**config.mk**
```make
export PLATFORM = asap7
export DESIGN_NAME = mem_io_bridge_flat
export DESIGN_NICKNAME = d
export VERILOG_FILES = /design/src/rtl/mem_io_bridge_pkg.sv /design/src/rtl/mem_io_bridge_if.sv /design/src/rtl/mem_io_bridge_sync2.sv /design/src/rtl/mem_io_bridge.sv /design/src/flat_wrapper.sv
export SDC_FILE = /design/constraint.sdc
export NUM_CORES = 1
export LEC_CHECK = 0
export BUFFER_PORTS_ARGS = -buffer_cell BUFx3_ASAP7_75t_R
export CELL_PAD_IN_SITES_DETAIL_PLACEMENT = 1
export CELL_PAD_IN_SITES_GLOBAL_PLACEMENT = 1
export CORE_MARGIN = 3
export CORE_UTILIZATION = 30
export CORNER = TC
export CTS_BUF_LIST = BUFx16f_ASAP7_75t_R
export CTS_CLUSTER_SIZE = 24
export DETAILED_ROUTE_END_ITERATION = 10
export PLACE_DENSITY = 0.73
export RECOVER_POWER = 50
export SYNTH_ARGS = -nofsm -noshare
export SYNTH_HDL_FRONTEND = slang
export SYNTH_SLANG_ARGS = --single-unit
```
**constraint.sdc**
```tcl
# times in ps, capacitances in fF
create_clock -name clk -period 270 [get_ports clk]
set_input_delay 27 -clock clk [delete_from_list [all_inputs] [get_ports clk]]
set_output_delay 27 -clock clk [all_outputs]
set_load 2 [all_outputs]
```
**src/rtl/mem_io_bridge_pkg.sv**
```systemverilog
// Shared types and address map for the CPU memory/I-O bridge.
package mem_io_pkg;

    localparam int unsigned DATA_W = 16;
    localparam int unsigned ADDR_W = 9;
    localparam int unsigned RAM_AW = 8;
    localparam int unsigned SW_W   = 8;
    localparam int unsigned LED_W  = 8;

    localparam logic [ADDR_W-1:0] LED_ADDR = 9'h100;
    localparam logic [ADDR_W-1:0] SW_ADDR  = 9'h140;

    typedef enum logic [1:0] {
        MNONE  = 2'b00,
        MREAD  = 2'b01,
        MWRITE = 2'b10
    } mem_cmd_t;

    typedef enum logic [1:0] {
        IDLE    = 2'b00,
        RD_WAIT = 2'b01,
        RESP    = 2'b10
    } bridge_state_t;

    typedef enum logic [1:0] {
        DEC_RAM,
        DEC_LED,
        DEC_SW,
        DEC_NONE
    } region_t;

    // RAM occupies the lower half; the upper half holds only two registers.
    function automatic region_t decode(input logic [ADDR_W-1:0] addr);
        if (!addr[ADDR_W-1])    return DEC_RAM;
        else if (addr == LED_ADDR) return DEC_LED;
        else if (addr == SW_ADDR)  return DEC_SW;
        else                       return DEC_NONE;
    endfunction

endpackage

```
**src/rtl/mem_io_bridge_if.sv**
```systemverilog
// CPU-side memory bus between the CPU and the bridge.
interface mem_io_bridge_if;
    import mem_io_pkg::*;

    logic [1:0]        mem_cmd;
    logic [ADDR_W-1:0] mem_addr;
    logic [DATA_W-1:0] write_data;
    logic [DATA_W-1:0] read_data;
    logic              mem_ready;

    modport master (
        output mem_cmd, mem_addr, write_data,
        input  read_data, mem_ready
    );

    modport slave (
        input  mem_cmd, mem_addr, write_data,
        output read_data, mem_ready
    );
endinterface

```
**src/rtl/mem_io_bridge_sync2.sv**
```systemverilog
// Two-flop synchroniser for asynchronous board inputs.
module sync2 #(
    parameter int unsigned W = 8
) (
    input  logic         clk,
    input  logic         reset,
    input  logic [W-1:0] d_i,
    output logic [W-1:0] q_o
);
    logic [W-1:0] meta_q;
    logic [W-1:0] sync_q;

    always_ff @(posedge clk or posedge reset) begin
        if (reset) begin
            meta_q <= '0;
            sync_q <= '0;
        end else begin
            meta_q <= d_i;
            sync_q <= meta_q;
        end
    end

    assign q_o = sync_q;
endmodule

```
**src/rtl/mem_io_bridge.sv**
```systemverilog
// Decodes CPU accesses to RAM / LED / switches, sequences RAM reads and
// returns a one-cycle mem_ready; also holds sticky halt and bus error flags.
module mem_io_bridge
    import mem_io_pkg::*;
(
    input  logic              clk,
    input  logic              reset,
    mem_io_bridge_if.slave    cpu,
    output logic [RAM_AW-1:0] ram_addr,
    output logic [DATA_W-1:0] ram_wdata,
    output logic              ram_we,
    input  logic [DATA_W-1:0] ram_rdata,
    input  logic [SW_W-1:0]   sw,
    input  logic              halt,
    output logic [8:0]        ledr,
    output logic              bus_err
);
    bridge_state_t     state_q, state_d;
    logic [DATA_W-1:0] read_data_q, read_data_d;
    logic [LED_W-1:0]  led_q, led_d;
    logic              bus_err_q, bus_err_d;
    logic              mem_ready_q;
    logic              halt_q;
    logic              ram_we_c;
    logic [SW_W-1:0]   sw_sync;
    region_t           region;

    sync2 #(.W(SW_W)) u_sw_sync (
        .clk   (clk),
        .reset (reset),
        .d_i   (sw),
        .q_o   (sw_sync)
    );

    assign region = decode(cpu.mem_addr);

    always_ff @(posedge clk or posedge reset) begin
        if (reset) begin
            state_q     <= IDLE;
            read_data_q <= '0;
            led_q       <= '0;
            bus_err_q   <= 1'b0;
            mem_ready_q <= 1'b0;
            halt_q      <= 1'b0;
        end else begin
            state_q     <= state_d;
            read_data_q <= read_data_d;
            led_q       <= led_d;
            bus_err_q   <= bus_err_d;
            mem_ready_q <= (state_d == RESP);
            halt_q      <= halt_q | halt;
        end
    end

    always_comb begin
        state_d     = state_q;
        read_data_d = read_data_q;
        led_d       = led_q;
        bus_err_d   = bus_err_q;
        ram_we_c    = 1'b0;
        case (state_q)
            IDLE: begin
                case (cpu.mem_cmd)
                    MREAD: begin
                        if (region == DEC_RAM) begin
                            state_d = RD_WAIT;
                        end else if (region == DEC_SW) begin
                            read_data_d = {8'h00, sw_sync};
                            state_d     = RESP;
                        end else begin
                            read_data_d = '0;
                            bus_err_d   = 1'b1;
                            state_d     = RESP;
                        end
                    end
                    MWRITE: begin
                        if (region == DEC_RAM) begin
                            ram_we_c = 1'b1;
                        end else if (region == DEC_LED) begin
                            led_d = cpu.write_data[LED_W-1:0];
                        end else begin
                            bus_err_d = 1'b1;
                        end
                        state_d = RESP;
                    end
                    2'b11:   bus_err_d = 1'b1;
                    default: ;
                endcase
            end
            RD_WAIT: begin
                read_data_d = ram_rdata;
                state_d     = RESP;
            end
            RESP:    state_d = IDLE;
            default: state_d = IDLE;
        endcase
    end

    assign ram_addr      = cpu.mem_addr[RAM_AW-1:0];
    assign ram_wdata     = cpu.write_data;
    // The write strobe is combinational, so gate it off while reset is held.
    assign ram_we        = ram_we_c & ~reset;
    assign cpu.read_data = read_data_q;
    assign cpu.mem_ready = mem_ready_q;
    assign ledr          = {halt_q, led_q};
    assign bus_err       = bus_err_q;
endmodule

```
**src/flat_wrapper.sv**
```systemverilog
// flat-port wrapper written by rule: the top's interface ports become plain ports
module mem_io_bridge_flat import mem_io_pkg::*;
  (clk, reset, ram_addr, ram_wdata, ram_we, ram_rdata, sw, halt, ledr, bus_err, cpu_mem_cmd, cpu_mem_addr, cpu_write_data, cpu_read_data, cpu_mem_ready);
  mem_io_bridge_if cpu_i ();
  input  logic clk;
  input  logic reset;
  output logic [RAM_AW-1:0] ram_addr;
  output logic [DATA_W-1:0] ram_wdata;
  output logic ram_we;
  input  logic [DATA_W-1:0] ram_rdata;
  input  logic [SW_W-1:0] sw;
  input  logic halt;
  output logic [8:0] ledr;
  output logic bus_err;
  input wire logic [$bits(cpu_i.mem_cmd)-1:0] cpu_mem_cmd;
  input wire logic [$bits(cpu_i.mem_addr)-1:0] cpu_mem_addr;
  input wire logic [$bits(cpu_i.write_data)-1:0] cpu_write_data;
  output wire logic [$bits(cpu_i.read_data)-1:0] cpu_read_data;
  output wire logic [$bits(cpu_i.mem_ready)-1:0] cpu_mem_ready;
  assign cpu_i.mem_cmd = cpu_mem_cmd;
  assign cpu_i.mem_addr = cpu_mem_addr;
  assign cpu_i.write_data = cpu_write_data;
  assign cpu_read_data = cpu_i.read_data;
  assign cpu_mem_ready = cpu_i.mem_ready;
  mem_io_bridge u_core (.clk(clk), .reset(reset), .cpu(cpu_i), .ram_addr(ram_addr), .ram_wdata(ram_wdata), .ram_we(ram_we), .ram_rdata(ram_rdata), .sw(sw), .halt(halt), .ledr(ledr), .bus_err(bus_err));
endmodule
```
Word level (Yosys, flattened, before mapping) --
Index checks and enable logic that the tools add are counted.
Storage, ports and cells: bits in registers 45, word-level logic and storage cells 52
Operators by class: eq/ne operators 15, mux-type cells 18, bitwise logic cells 4, reduce and logical (&&, ||, !) cells 7
Operators with widths (count):
- $mux 16 | 2
- $pmux 16 s2 | 1
- $eq 9x9->1 const B | 2
- $ne 2x2->1 const B | 6
- $eq 2x2->1 const B | 4
- $mux 1 | 8
- $mux 8 | 1
- $pmux 2 s2 | 2
- $eq 2x1->1 const B | 3
- $mux 2 | 3
- $reduce_and 6->1 | 1
- $logic_not 2->1 | 2
- $reduce_and 4->1 | 1
- $pmux 1 s3 | 1
- $reduce_and 3->1 | 1
- $reduce_bool 3->1 | 1
- $not 1->1 | 2
- $reduce_bool 2->1 | 1
- $and 1x1->1 | 1
- $or 1x1->1 | 1

Longest topological paths before layout --
Gate-level depths: netlist of the first run.
depth in word-level cells 9, mapped depth 5

Modules after synthesis --
From an unflattened synthesis of the first run, not the netlist that was laid out.
Second synthesis, totals: cell total of the unflattened synthesis 210, area, all modules 30.676 um^2
Modules (own cells, without submodules):
- mem_io_bridge | times used 1, cells each 176, area each 23.328 um^2, seq. area each 10.614 um^2
- sync2 | times used 1, cells each 34, area each 7.348 um^2, seq. area each 6.065 um^2

Worst setup path after synthesis of the first run --
OpenSTA, ideal clock, no wires.
kind register to register, start reg, netlist name u_core.cpu.mem_ready, end reg u_core.read_data_q[0] (netlist: u_core.cpu.read_data[0]), setup time 25.7 ps, data arrival time 185.0 ps, required time 244.3 ps, setup slack 59.3 ps, cell stages (with the launch flop) 6, buffers on the path 1, clock period less this slack 210.7 ps, cells stage by stage DFFASRHQNx1 -> BUFx3 -> AND2x2 -> AO32x1 -> OA22x2 -> OAI21x1
RTL lines:
- end signal: assignment | RTL line mem_io_bridge.sv:47 | read_data_q <= read_data_d;
- end: declaration | RTL line mem_io_bridge.sv:19 | logic [DATA_W-1:0] read_data_q, read_data_d;

==> results.md, run 1 <==
- Share of cells above drive strength 1: 41.29%
- Row cnt: 34
- Data required time of the worst path: 243 ps
- Layout area overhead: 42.52%
- Compound-gate portion of the synthesized area: 19.26%
- M2 Track Usage GR: 6.204%
- Top post-synthesis cells by area: DFFASRHQNx1 (59%), INVx1 (7.8%), BUFx2 (7.0%), OAI21x1 (4.6%), OA22x2 (4.2%)
- Pleak: around 30 nW
- Synth area leader: DFFASRHQNx1
- Critical path's top delay family: flip-flops
- Post-synth top cells: INVx1 (50), DFFASRHQNx1 (44), BUFx2 (27), OAI21x1 (11), AO21x1 (10)
- Switch Pwr: 0.1334 mW
- Total Routing Usage GR: ~4%
- Largest net degree at the start of global routing: 45
- CTS tree: built
- Actual slew at the worst max-slew pin: roughly 370 ps
- Fillers: 592
- Failing checks: max-slew violations
- Clock Power Share: 41.2%
- Sw frac: 27.42%
- CP peak stage delay: 66 ps
- Max-slew violation count: 45
- GR Overflow Total: 0
- Seq pwr share: 35.7%
- Antenna diodes: 0
- Yosys warns: 1
- Register area share after synthesis: 59.40%
- Hold Crit Class: input pin to flop
- P_int: 0.3532 mW
- Rel. slew slack: -14.92%
- Initial DRC Count: 30
- Die height: 15.67 um
- Root Driver: BUFx16f
- Routed Antenna Nets: 0
- Largest family of logic cells by synthesized area: compound AO/OA/AOI/OAI gates
- IO Count: 106
- Non-Filler Instances: 378
- Worst Path Max Fanout: 4
- M3 Usage GRT: between 7 and 8%
- Synthesized-area fraction occupied by adder cells: 0%
- Post-cts sizing count: 0
- Setup crit start kind: flop
- Top_reg_cell synth: DFFASRHQNx1
- Router iterations before antenna repair: 4
- Most instantiated library cell after synthesis: INVx1
- CP endpoint kind: output port
- RSZ-0062 raised after global routing: no
- XOR/XNOR share of the synthesized area: 0%
- Clk_skew: 1.963 ps
- Min Tclk post-route: 253.5 ps
- Critical path type: flop to output port
- Worst-Skew Late Latency: 40 ps
- Max Fclk: 3944 MHz
- Detailed-route via count: 2035
- Status: complete, but fails checks
- CTS buffer count: 5
- Layout net count: 364
- Clock sink total: 44
- Die X: around 16 um
- Bufs and invs on worst path: 3
- H-tree Lvls: 2
- Core box area: 88.24 sq um
- GPL Wtd Cong: approximately 0.53
- Syn avg cell area: 0.1494 sq um
- Fin Setup TNS: 0 ps
- Clock Pin Slew Worst Setup and Hold Paths: 11 ps
- Vias in the first global route: 2199
- Unique masters post-synth: 22
- #FFs+latches synth: 44
- Post-Synthesis Cells: 188
- First-pass GRT wire length: 1198 um
- PD cells: between 10000 and 15000 mW/mm^2
- Max clock buf depth: 2
- DR WL/cell: 2.106 um
- DRT Wirelength: 796 um
- Gate power share: 23.0%
- Busiest layer in global routing: M3
- Initial Util: 31.82%
- Final Hold Viols: 0
- Max cap viols: 0
- Setup violators final: 0
- Synth top area share: 59.40%
- Die Area: 245.7 sq um
- Hold_ws: 5.913 ps
- Simple-gate portion of the synthesized area: 5.556%
- CP cell instances: BUFx3 > NAND2x1 > OR5x1 > INVx1 > BUFx3
- Port-buffer cells: 89
- Final worst path period share: 93.91%
- DP HPWL: approximately 660 um
- Crit-path slowest cell: DFFASRHQNx1
- GR M4 Demand/Resource: 3.005%
- Synthesized cell area: 28.08 sq um
- Worst VDD drop: approximately 4000 uV
- Vias per inst: 5.384
- Ys async rst share: 100.0%
- Placed insts: 362
- Crit path DAT: 227 ps
- Drc violations: 0
- Critical Path Most Common Cell: BUFx3
## final cells by class
cell class	instances	area, sq um	area share [%]
clock inverter	2	0.1021	0.2550
tie	44	1.925	4.809
inverter	50	2.187	5.464
clock buffer	5	1.604	4.007
multi-input combinational	64	6.969	17.41
sequential	44	16.68	41.68
tap	68	1.983	4.954
timing repair buffer	101	8.573	21.42
## metal layers
metal,routed length [um],vias to the layer above
M5,114,2
M4,112,74
M2,241,1062
M1,-,777
M3,328,120
M6,0,0
M7,0,-
## metrics by stage
stage | util (%) | cell area, sq um | worst slack (ps) | power (mW)
2_1_floorplan | - | 29.96 | 59.34 | 0.2409
6_report | 45.36 | 40.02 | 16.46 | 0.4866
4_1_cts | 45.44 | 40.10 | 3.681 | 0.4921
3_5_place_dp | 42.85 | 37.81 | 24.16 | 0.2895
5_1_grt | 45.36 | 40.02 | 7.013 | 0.5054
3_3_place_gp | 42.85 | 37.81 | 25.14 | 0.2877
## flip-flops by register name (all words and copies together), names as in the netlist
register / count
u_core.bus_err: 1
u_core.cpu.mem_ready: 1
u_core.state_q: 1
u_core.led_q: 8
u_core.u_sw_sync.q_o: 8
u_core.cpu.read_data: 16
u_core.halt_q: 1
u_core.u_sw_sync.meta_q: 8
## worst reg2reg max path, stage delays in order, from the launching register on
cell and delay (ps):
DFFASRHQNx1 71, AND5x1 73, NAND2x1 45, OA21x2 36
## power groups by stage
stage / Sequential [mW] / Combinational (mW) / Clock, mW
floorplan: 0.175 / 0.0659 / 0
global placement: 0.176 / 0.111 / 0
detailed placement: 0.177 / 0.113 / 0
CTS: 0.174 / 0.115 / 0.203
global route: 0.175 / 0.120 / 0.210
finish: 0.174 / 0.112 / 0.201
## cells in the final DEF, fill, tap and decap left out, types with 3 or more instances in the layout
cell type / instances
OA21x2: 9
DFFASRHQNx1: 44
INVx1: 51
OA22x2: 8
OR4x1: 3
BUFx2: 18
AO21x1: 10
BUFx16f: 5
BUFx3: 83
TIEHIx1: 44
AO32x1: 9
OAI21x1: 11
NAND2x1: 3
## path summary, 6_finish.rpt
path                                                 startpoint                                   end  slack, ps  cells past startpoint
max                              u_core.cpu.mem_ready$_DFF_PP0_                                ram_we         16                      5
min                                                       sw[2]  u_core.u_sw_sync.meta_q[2]$_DFF_PP0_          6                      2
max reg2reg                         u_core.state_q[0]$_DFF_PP0_           u_core.led_q[1]$_DFFE_PP0P_         38                      3
min reg2reg                u_core.u_sw_sync.meta_q[0]$_DFF_PP0_     u_core.u_sw_sync.q_o[0]$_DFF_PP0_         47                      1
max in group asynchronous                                 reset  u_core.cpu.read_data[13]$_DFFE_PP0P_        125                      2
min in group asynchronous                                 reset   u_core.cpu.read_data[0]$_DFFE_PP0P_         87                      2
## kinds of logic (layout without fill, tap and decap cells)
family | Yosys count | after routing
other | 1 | 44
AND/OR/NAND/NOR | 16 | 16
AO/OA/AOI/OAI | 48 | 48
buffers and inverters | 79 | 158
flip-flops | 44 | 44
## what timing repair did
item                                    in CTS  in global routing
endpoints found under the setup margin       0                  1
setup buffers                                0                  1
endpoints found under the hold margin        8                  0
hold buffers                                 8                  0
(Power assumes the default switching activity.)
==> run 2: changes to the inputs <==
Settings changed: PLACE_DENSITY 0.73 to 0.71, SYNTH_HIERARCHICAL set to 1, SYNTH_MINIMUM_KEEP_SIZE set to 0.
==> run 2 against run 1 <==
The run now ends clean. Clock power grew 7%. Register-to-register slack gained 13 ps. Via count grew 6.3%. Critical path depth is the same. Critical path type unchanged. Largest power group unchanged.
==> results.md, run 2 <==
- Status: finished, final reports clean
- Sw frac: 29.41%
- Placed cell areas: 40.33 sq um
- Synth top area share: between 50% and 60%
- DR WL/cell: around 2.1 um
- Largest register FFs: 16
- P_int: 0.3916 mW
- Leading cell types in the layout, fill and taps excluded: BUFx3 (76), DFFASRHQNx1 (44), TIEHIx1 (44), INVx1 (35), BUFx2 (27)
- Max clock buf depth: 2
- Gate power share: 25.3%
- Clk_skew: 2.457 ps
- Actual slew at the worst max-slew pin: 127.5 ps
- CTS tree: built
- Non-Filler Instances: ~400
- Pleak: 32.16 nW
- DP HPWL: ~710 um
- Clock sink total: 44
- Die X: 16.11 um
- Antenna diodes: 0
- #FFs+latches synth: 44
- Initial Util: 31.42%
- Vias in the first global route: 2177
- Worst Path Max Fanout: 7
- Layout area overhead: 38.78%
- CP endpoint kind: output port
- IO Count: 106
- Non-Filler Cell Area, Final: 42.57 sq um
- Post-synth top cells: DFFASRHQNx1 (44), INVx1 (34), BUFx2 (28), INVx3 (17), OA21x2 (17)
- Max Fclk: 4073 MHz
- Worst VDD drop: about 4600 uV
- Layout net count: roughly 380
- GPL Wtd Cong: 0.5157
- Most instantiated library cell after synthesis: DFFASRHQNx1
- Port-buffer cells: 89
- Area occupied by registers: 16.68 sq um
- Min Tclk post-route: around 250 ps
- PD cells: 13030 mW/mm^2
- Syn avg cell area: 0.1461 sq um
- DRT Wirelength: 858 um
- Yosys warns: 34
- Max-slew violation count: 0
- Drc violations: 0
- Initial DRC Count: 23
- Top_reg_cell synth: DFFASRHQNx1
- Die Area: 259.6 sq um
- Critical path type: flop to output port
- Util after Layout: 43.61%
- Hold Crit Class: input pin to flop
- Fillers: roughly 650
- Pre-CTS setup slack: 41.76 ps
- Final Hold Viols: 0
- Switch Pwr: 0.1632 mW
- Rel. slew slack: 60.17%
- H-tree Lvls: 2
- CTS buffer count: 5
- Fin Setup TNS: 0 ps
- Router iterations before antenna repair: 2
- Synth area leader: DFFASRHQNx1
- Clock Pin Slew Worst Setup and Hold Paths: 12 ps
- Share of cells above drive strength 1: between 40% and 50%
- Seq pwr share: 35.7%
- Worst-Skew Late Latency: 41 ps
- Core box area: 97.63 sq um
- Max cap viols: 0
- Register area share after synthesis: between 50% and 60%
- Final worst path period share: 90.94%
- Setup violators final: 0
- Routed Antenna Nets: 0
- Clock Power Share: 38.9%
- RSZ-0062 raised after global routing: no
- Synthesized cell area: 30.68 sq um
- Placed insts: 386
- Setup crit start kind: flop
- Largest net degree at the start of global routing: 33
- Post-cts sizing count: 0
- Die height: between 15 and 20 um
- Ys async rst share: between 90% and 100%
- GR Overflow Total: 0
- Multi-input logic area: 8.442 sq um
- Vias per inst: 5.370
- Unique masters post-synth: 23
- Crit path DAT: 219 ps
- Root Driver: BUFx16f
- Detailed-route via count: between 2000 and 2500
- Row cnt: 36
- Most common cell after layout, fill and taps aside: BUFx3
- Data required time of the worst path: 243 ps
- First-pass GRT wire length: 1238 um
- Top post-synthesis cells by area: DFFASRHQNx1 (54%), BUFx2 (6.7%), OAI21x1 (6.1%), OA21x2 (5.7%), INVx1 (4.8%)
- Post-Synthesis Cells: 210
- Total Routing Usage GR: under 10%
- Post-route setup slack: 24.46 ps
run 2: per-layer routing:
layer / share of wire (%) / wire, um / GRT usage [%] / up-vias
M1: - / - / - / 839
M2: 30 / 257 / 6.079 / 1138
M3: 40 / 345 / 6.562 / 122
M4: 20 / 173 / 4.315 / 61
M5: 9.6 / 82 / 2.342 / 4
M6: 0 / 0 / 0.04578 / 0
M7: 0 / 0 / 0 / -
run 2: cell type report:
type                            count  share of cell area, %
Multi-Input combinational cell     79                  19.83
Clock inverter                      3                 0.6507
Sequential cell                    44                  39.18
Tap cell                           72                  4.932
Timing Repair Buffer              104                  20.58
Inverter                           52                  6.541
Tie cell                           44                  4.521
Clock buffer                        5                  3.767
run 2: logic make-up (layout without fill, tap and decap cells):
family | count (synthesis) | in the layout | synth area share [%]
AO/OA/AOI/OAI | 52 | 52 | 18.68
flip-flops | 44 | 44 | 54.37
adder cells (fa/ha/maj) | 1 | 1 | 0.4278
other | 2 | 44 | 0.2852
buffers and inverters | 85 | 164 | 17.82
AND/OR/NAND/NOR | 26 | 26 | 8.413
run 2: per-stage QoR:
step           hold slack (ps)  power (mW)
2_1_floorplan            16.62      0.2859
6_report                 4.588      0.5548
5_1_grt                  3.004      0.5761
4_1_cts                  2.265      0.5651
3_5_place_dp             31.18      0.3449
3_3_place_gp             31.08      0.3429
run 2: power groups by stage:
stage	Combinational (mW)	Sequential [mW]	Clock [mW]
5_1_grt	0.150	0.200	0.226
2_1_floorplan	0.0864	0.200	0
3_5_place_dp	0.143	0.202	0
6_report	0.141	0.198	0.216
4_1_cts	0.146	0.199	0.220
3_3_place_gp	0.142	0.201	0
run 2: final timing paths:
kind,to,depth (start not counted),from,slack [ps]
hold reg to reg,u_core/u_sw_sync/q_o[0]$_DFF_PP0_,1,u_core/u_sw_sync/meta_q[0]$_DFF_PP0_,52
hold / removal,u_core/u_sw_sync/meta_q[4]$_DFF_PP0_,2,sw[4],5
setup / recovery,ram_we,5,u_core/cpu.mem_ready$_DFF_PP0_,24
setup reg to reg,u_core/cpu.read_data[0]$_DFFE_PP0P_,4,u_core/cpu.mem_ready$_DFF_PP0_,51
min in group asynchronous,u_core/u_sw_sync/meta_q[7]$_DFF_PP0_,3,reset,36
max in group asynchronous,u_core/cpu.read_data[8]$_DFFE_PP0P_,4,reset,188
run 2: repair_timing:
| item | CTS | global route |
|---|---|---|
| setup buffers | 0 | 0 |
| hold buffers | 9 | 0 |
| endpoints found under the hold margin | 24 | 0 |
run 2: worst max-delay path, cell delays in order (launching register included):
cell and delay [ps]:
DFFASRHQNx1 58, BUFx3 28, NAND2x1 13, OR5x1 48
INVx1 10, BUFx3 19
==> run 3: changes to the inputs <==
Settings changed: RECOVER_POWER 50 to unset, REMOVE_ABC_BUFFERS set to 1.
Clock period 270 ps to 280 ps, I/O delays scaled along.
==> run 3 against run 2 <==
Power down 3.2%. Global-route usage barely moved. First-iteration DRC count rose by 120%. Design area increased by 0.82%. Non-clock buffer count unchanged. Via count decreased by 0.79%. Critical path depth is the same. Worst setup slack gained 7.2 ps. Largest power group unchanged.
==> results.md, run 3 (same netlist as run 2, synthesis figures left out) <==
- Port-buffer cells: 89
- CTS tree: built
- Most common cell after layout, fill and taps aside: BUFx3
- Routed Antenna Nets: 0
- CTS buffer count: 5
- CP cell instances: BUFx3 > NAND2x1 > OR5x1 > INVx1 > BUFx3
- Crit path launch: u_core/cpu.mem_ready$_DFF_PP0_
- Final Hold Viols: 0
- Rel. slew slack: 63.62%
- Vias in the first global route: 2185
- Setup violators final: 0
- Reg2reg end: u_core/cpu.read_data[2]$_DFFE_PP0P_
- Bufs and invs on worst path: 3
- DP HPWL: 686.5 um
- Critical Path End: ram_we
- Initial DRC Count: 50
- GR Overflow Total: 0
- Worst R2R Setup Slack: between 50 and 60 ps
- RSZ-0062 raised after global routing: no
- Layout area overhead: 39.93%
- Fin Setup TNS: 0 ps
- Drc violations: 0
- Pleak: about 33 nW
- Crit path DAT: 220 ps
- Clk_skew: 2.645 ps
- RR Startpoint: u_core/cpu.mem_ready$_DFF_PP0_
- Critical Path Most Common Cell: BUFx3
- Largest register FFs: 16
- Critical path type: flop to output port
- Total Routing Usage GR: 3.829%
- Switch Pwr: 0.1576 mW
- GPL Wtd Cong: 0.5111
- P_int: around 0.38 mW
- DRT Wirelength: 831 um
- Antenna diodes: 0
- Sw frac: 29.36%
- Reg2reg path depth: 4
- Layout net count: 384
- Row cnt: 36
- Die X: 16.11 um
- Max Fclk: 4026 MHz
- Min Tclk post-route: 248.4 ps
- Worst Path Max Fanout: 7
- Core box area: slightly below 100 sq um
- Clock sink total: 44
- First-pass GRT wire length: 1236 um
- Fillers: between 600 and 700
- Die Area: 259.6 sq um
- Initial Util: 31.42%
- Clock Power Share: between 30% and 40%
- IO Count: 106
- Post-cts sizing count: 0
- DR WL M3: 364 um
- Max-slew violation count: 0
- Gate power share: 25.5%
- Leading cell types in the layout, fill and taps excluded: BUFx3 (93), DFFASRHQNx1 (44), TIEHIx1 (44), INVx1 (34), INVx3 (18)
- Data required time of the worst path: ~250 ps
- Worst VDD drop: 3927 uV
- Share of cells above drive strength 1: 47.73%
- Die height: 16.11 um
- Actual slew at the worst max-slew pin: 116.4 ps
- DR WL/cell: 2.062 um
- Max clock buf depth: 2
- Clock Pin Slew Worst Setup and Hold Paths: about 14 ps
- CP peak stage delay: 60 ps
- Largest net degree at the start of global routing: 33
- DR WL M4: 104 um
- Status: finished, final reports clean
- Hold Crit Class: input pin to flop
- Vias per inst: 5.328
- Router iterations before antenna repair: 4
- Max cap viols: 0
- Root Driver: BUFx16f
- Seq pwr share: a little over a third
- Detailed-route via count: roughly 2100
- Worst-Skew Late Latency: 41 ps
- Beginning of the worst hold path: sw[4]
- DRT M2 WL: 249 um
- Critical path's top delay family: simple AND/OR/NAND/NOR gates
- CP endpoint kind: output port
- H-tree Lvls: 2
- Hold_ws: 3.086 ps
- PD cells: 12510 mW/mm^2
- CP Depth: 5
- Crit-path slowest cell: DFFASRHQNx1
- Final worst path period share: 88.71%
- Setup crit start kind: flop
- Top routing layer in use: M6
==> run 3: layer usage <==
metal	vias up	global-route usage (%)
M1	839	-
M3	114	7.081
M7	-	0
M6	0	0.2289
M5	8	2.931
M2	1105	6.106
M4	81	2.798
==> run 3: what timing repair did <==
| action | 4_1_cts | 5_1_grt |
|---|---|---|
| hold buffers | 9 | 0 |
| endpoints found under the hold margin | 24 | 0 |
| setup buffers | 0 | 0 |
==> run 3: how the worst min path moves through the flow <==
stage	to	cells after the start
floorplan	u_core/u_sw_sync/meta_q[0]$_DFF_PP0_	0
global placement	u_core/u_sw_sync/meta_q[3]$_DFF_PP0_	1
detailed placement	u_core/u_sw_sync/meta_q[2]$_DFF_PP0_	1
global route	u_core/u_sw_sync/meta_q[4]$_DFF_PP0_	2
CTS	u_core/u_sw_sync/meta_q[2]$_DFF_PP0_	2
finish	u_core/u_sw_sync/meta_q[4]$_DFF_PP0_	2
==> run 3: through the flow <==
step / worst slack [ps] / instances / utilization [%] / cell area, sq um / power (mW)
finish: 31.62 / 403 / 43.97 / 42.92 / 0.5369
global route: 20.98 / 403 / 43.97 / 42.92 / 0.5584
CTS: 28.86 / 403 / 43.97 / 42.92 / 0.5444
detailed placement: 50.35 / 386 / 41.37 / 40.39 / 0.3325
global placement: 52.49 / 386 / 41.37 / 40.39 / 0.3308
floorplan: -15.62 / 219 / - / 29.86 / 0.2651
==> run 3: power groups by stage <==
stage | logic, mW | clock network [mW] | registers, mW
floorplan | 0.0719 | 0 | 0.193
global placement | 0.137 | 0 | 0.194
detailed placement | 0.138 | 0 | 0.194
CTS | 0.141 | 0.212 | 0.192
global route | 0.147 | 0.219 | 0.193
finish | 0.137 | 0.209 | 0.191
==> run 3: layout make-up <==
| cell class | count | area (sq um) | share of cell area, % |
|---|---|---|---|
| clock inverters | 3 | 0.2770 | 0.6454 |
| flip-flops and latches | 44 | 16.68 | 38.86 |
| multi-input cells | 79 | 8.442 | 19.67 |
| repair buffers | 104 | 9.083 | 21.16 |
| tie cells | 44 | 1.925 | 4.484 |
| inverters | 52 | 2.814 | 6.556 |
| well taps | 72 | 2.100 | 4.891 |
| clock buffers | 5 | 1.604 | 3.736 |
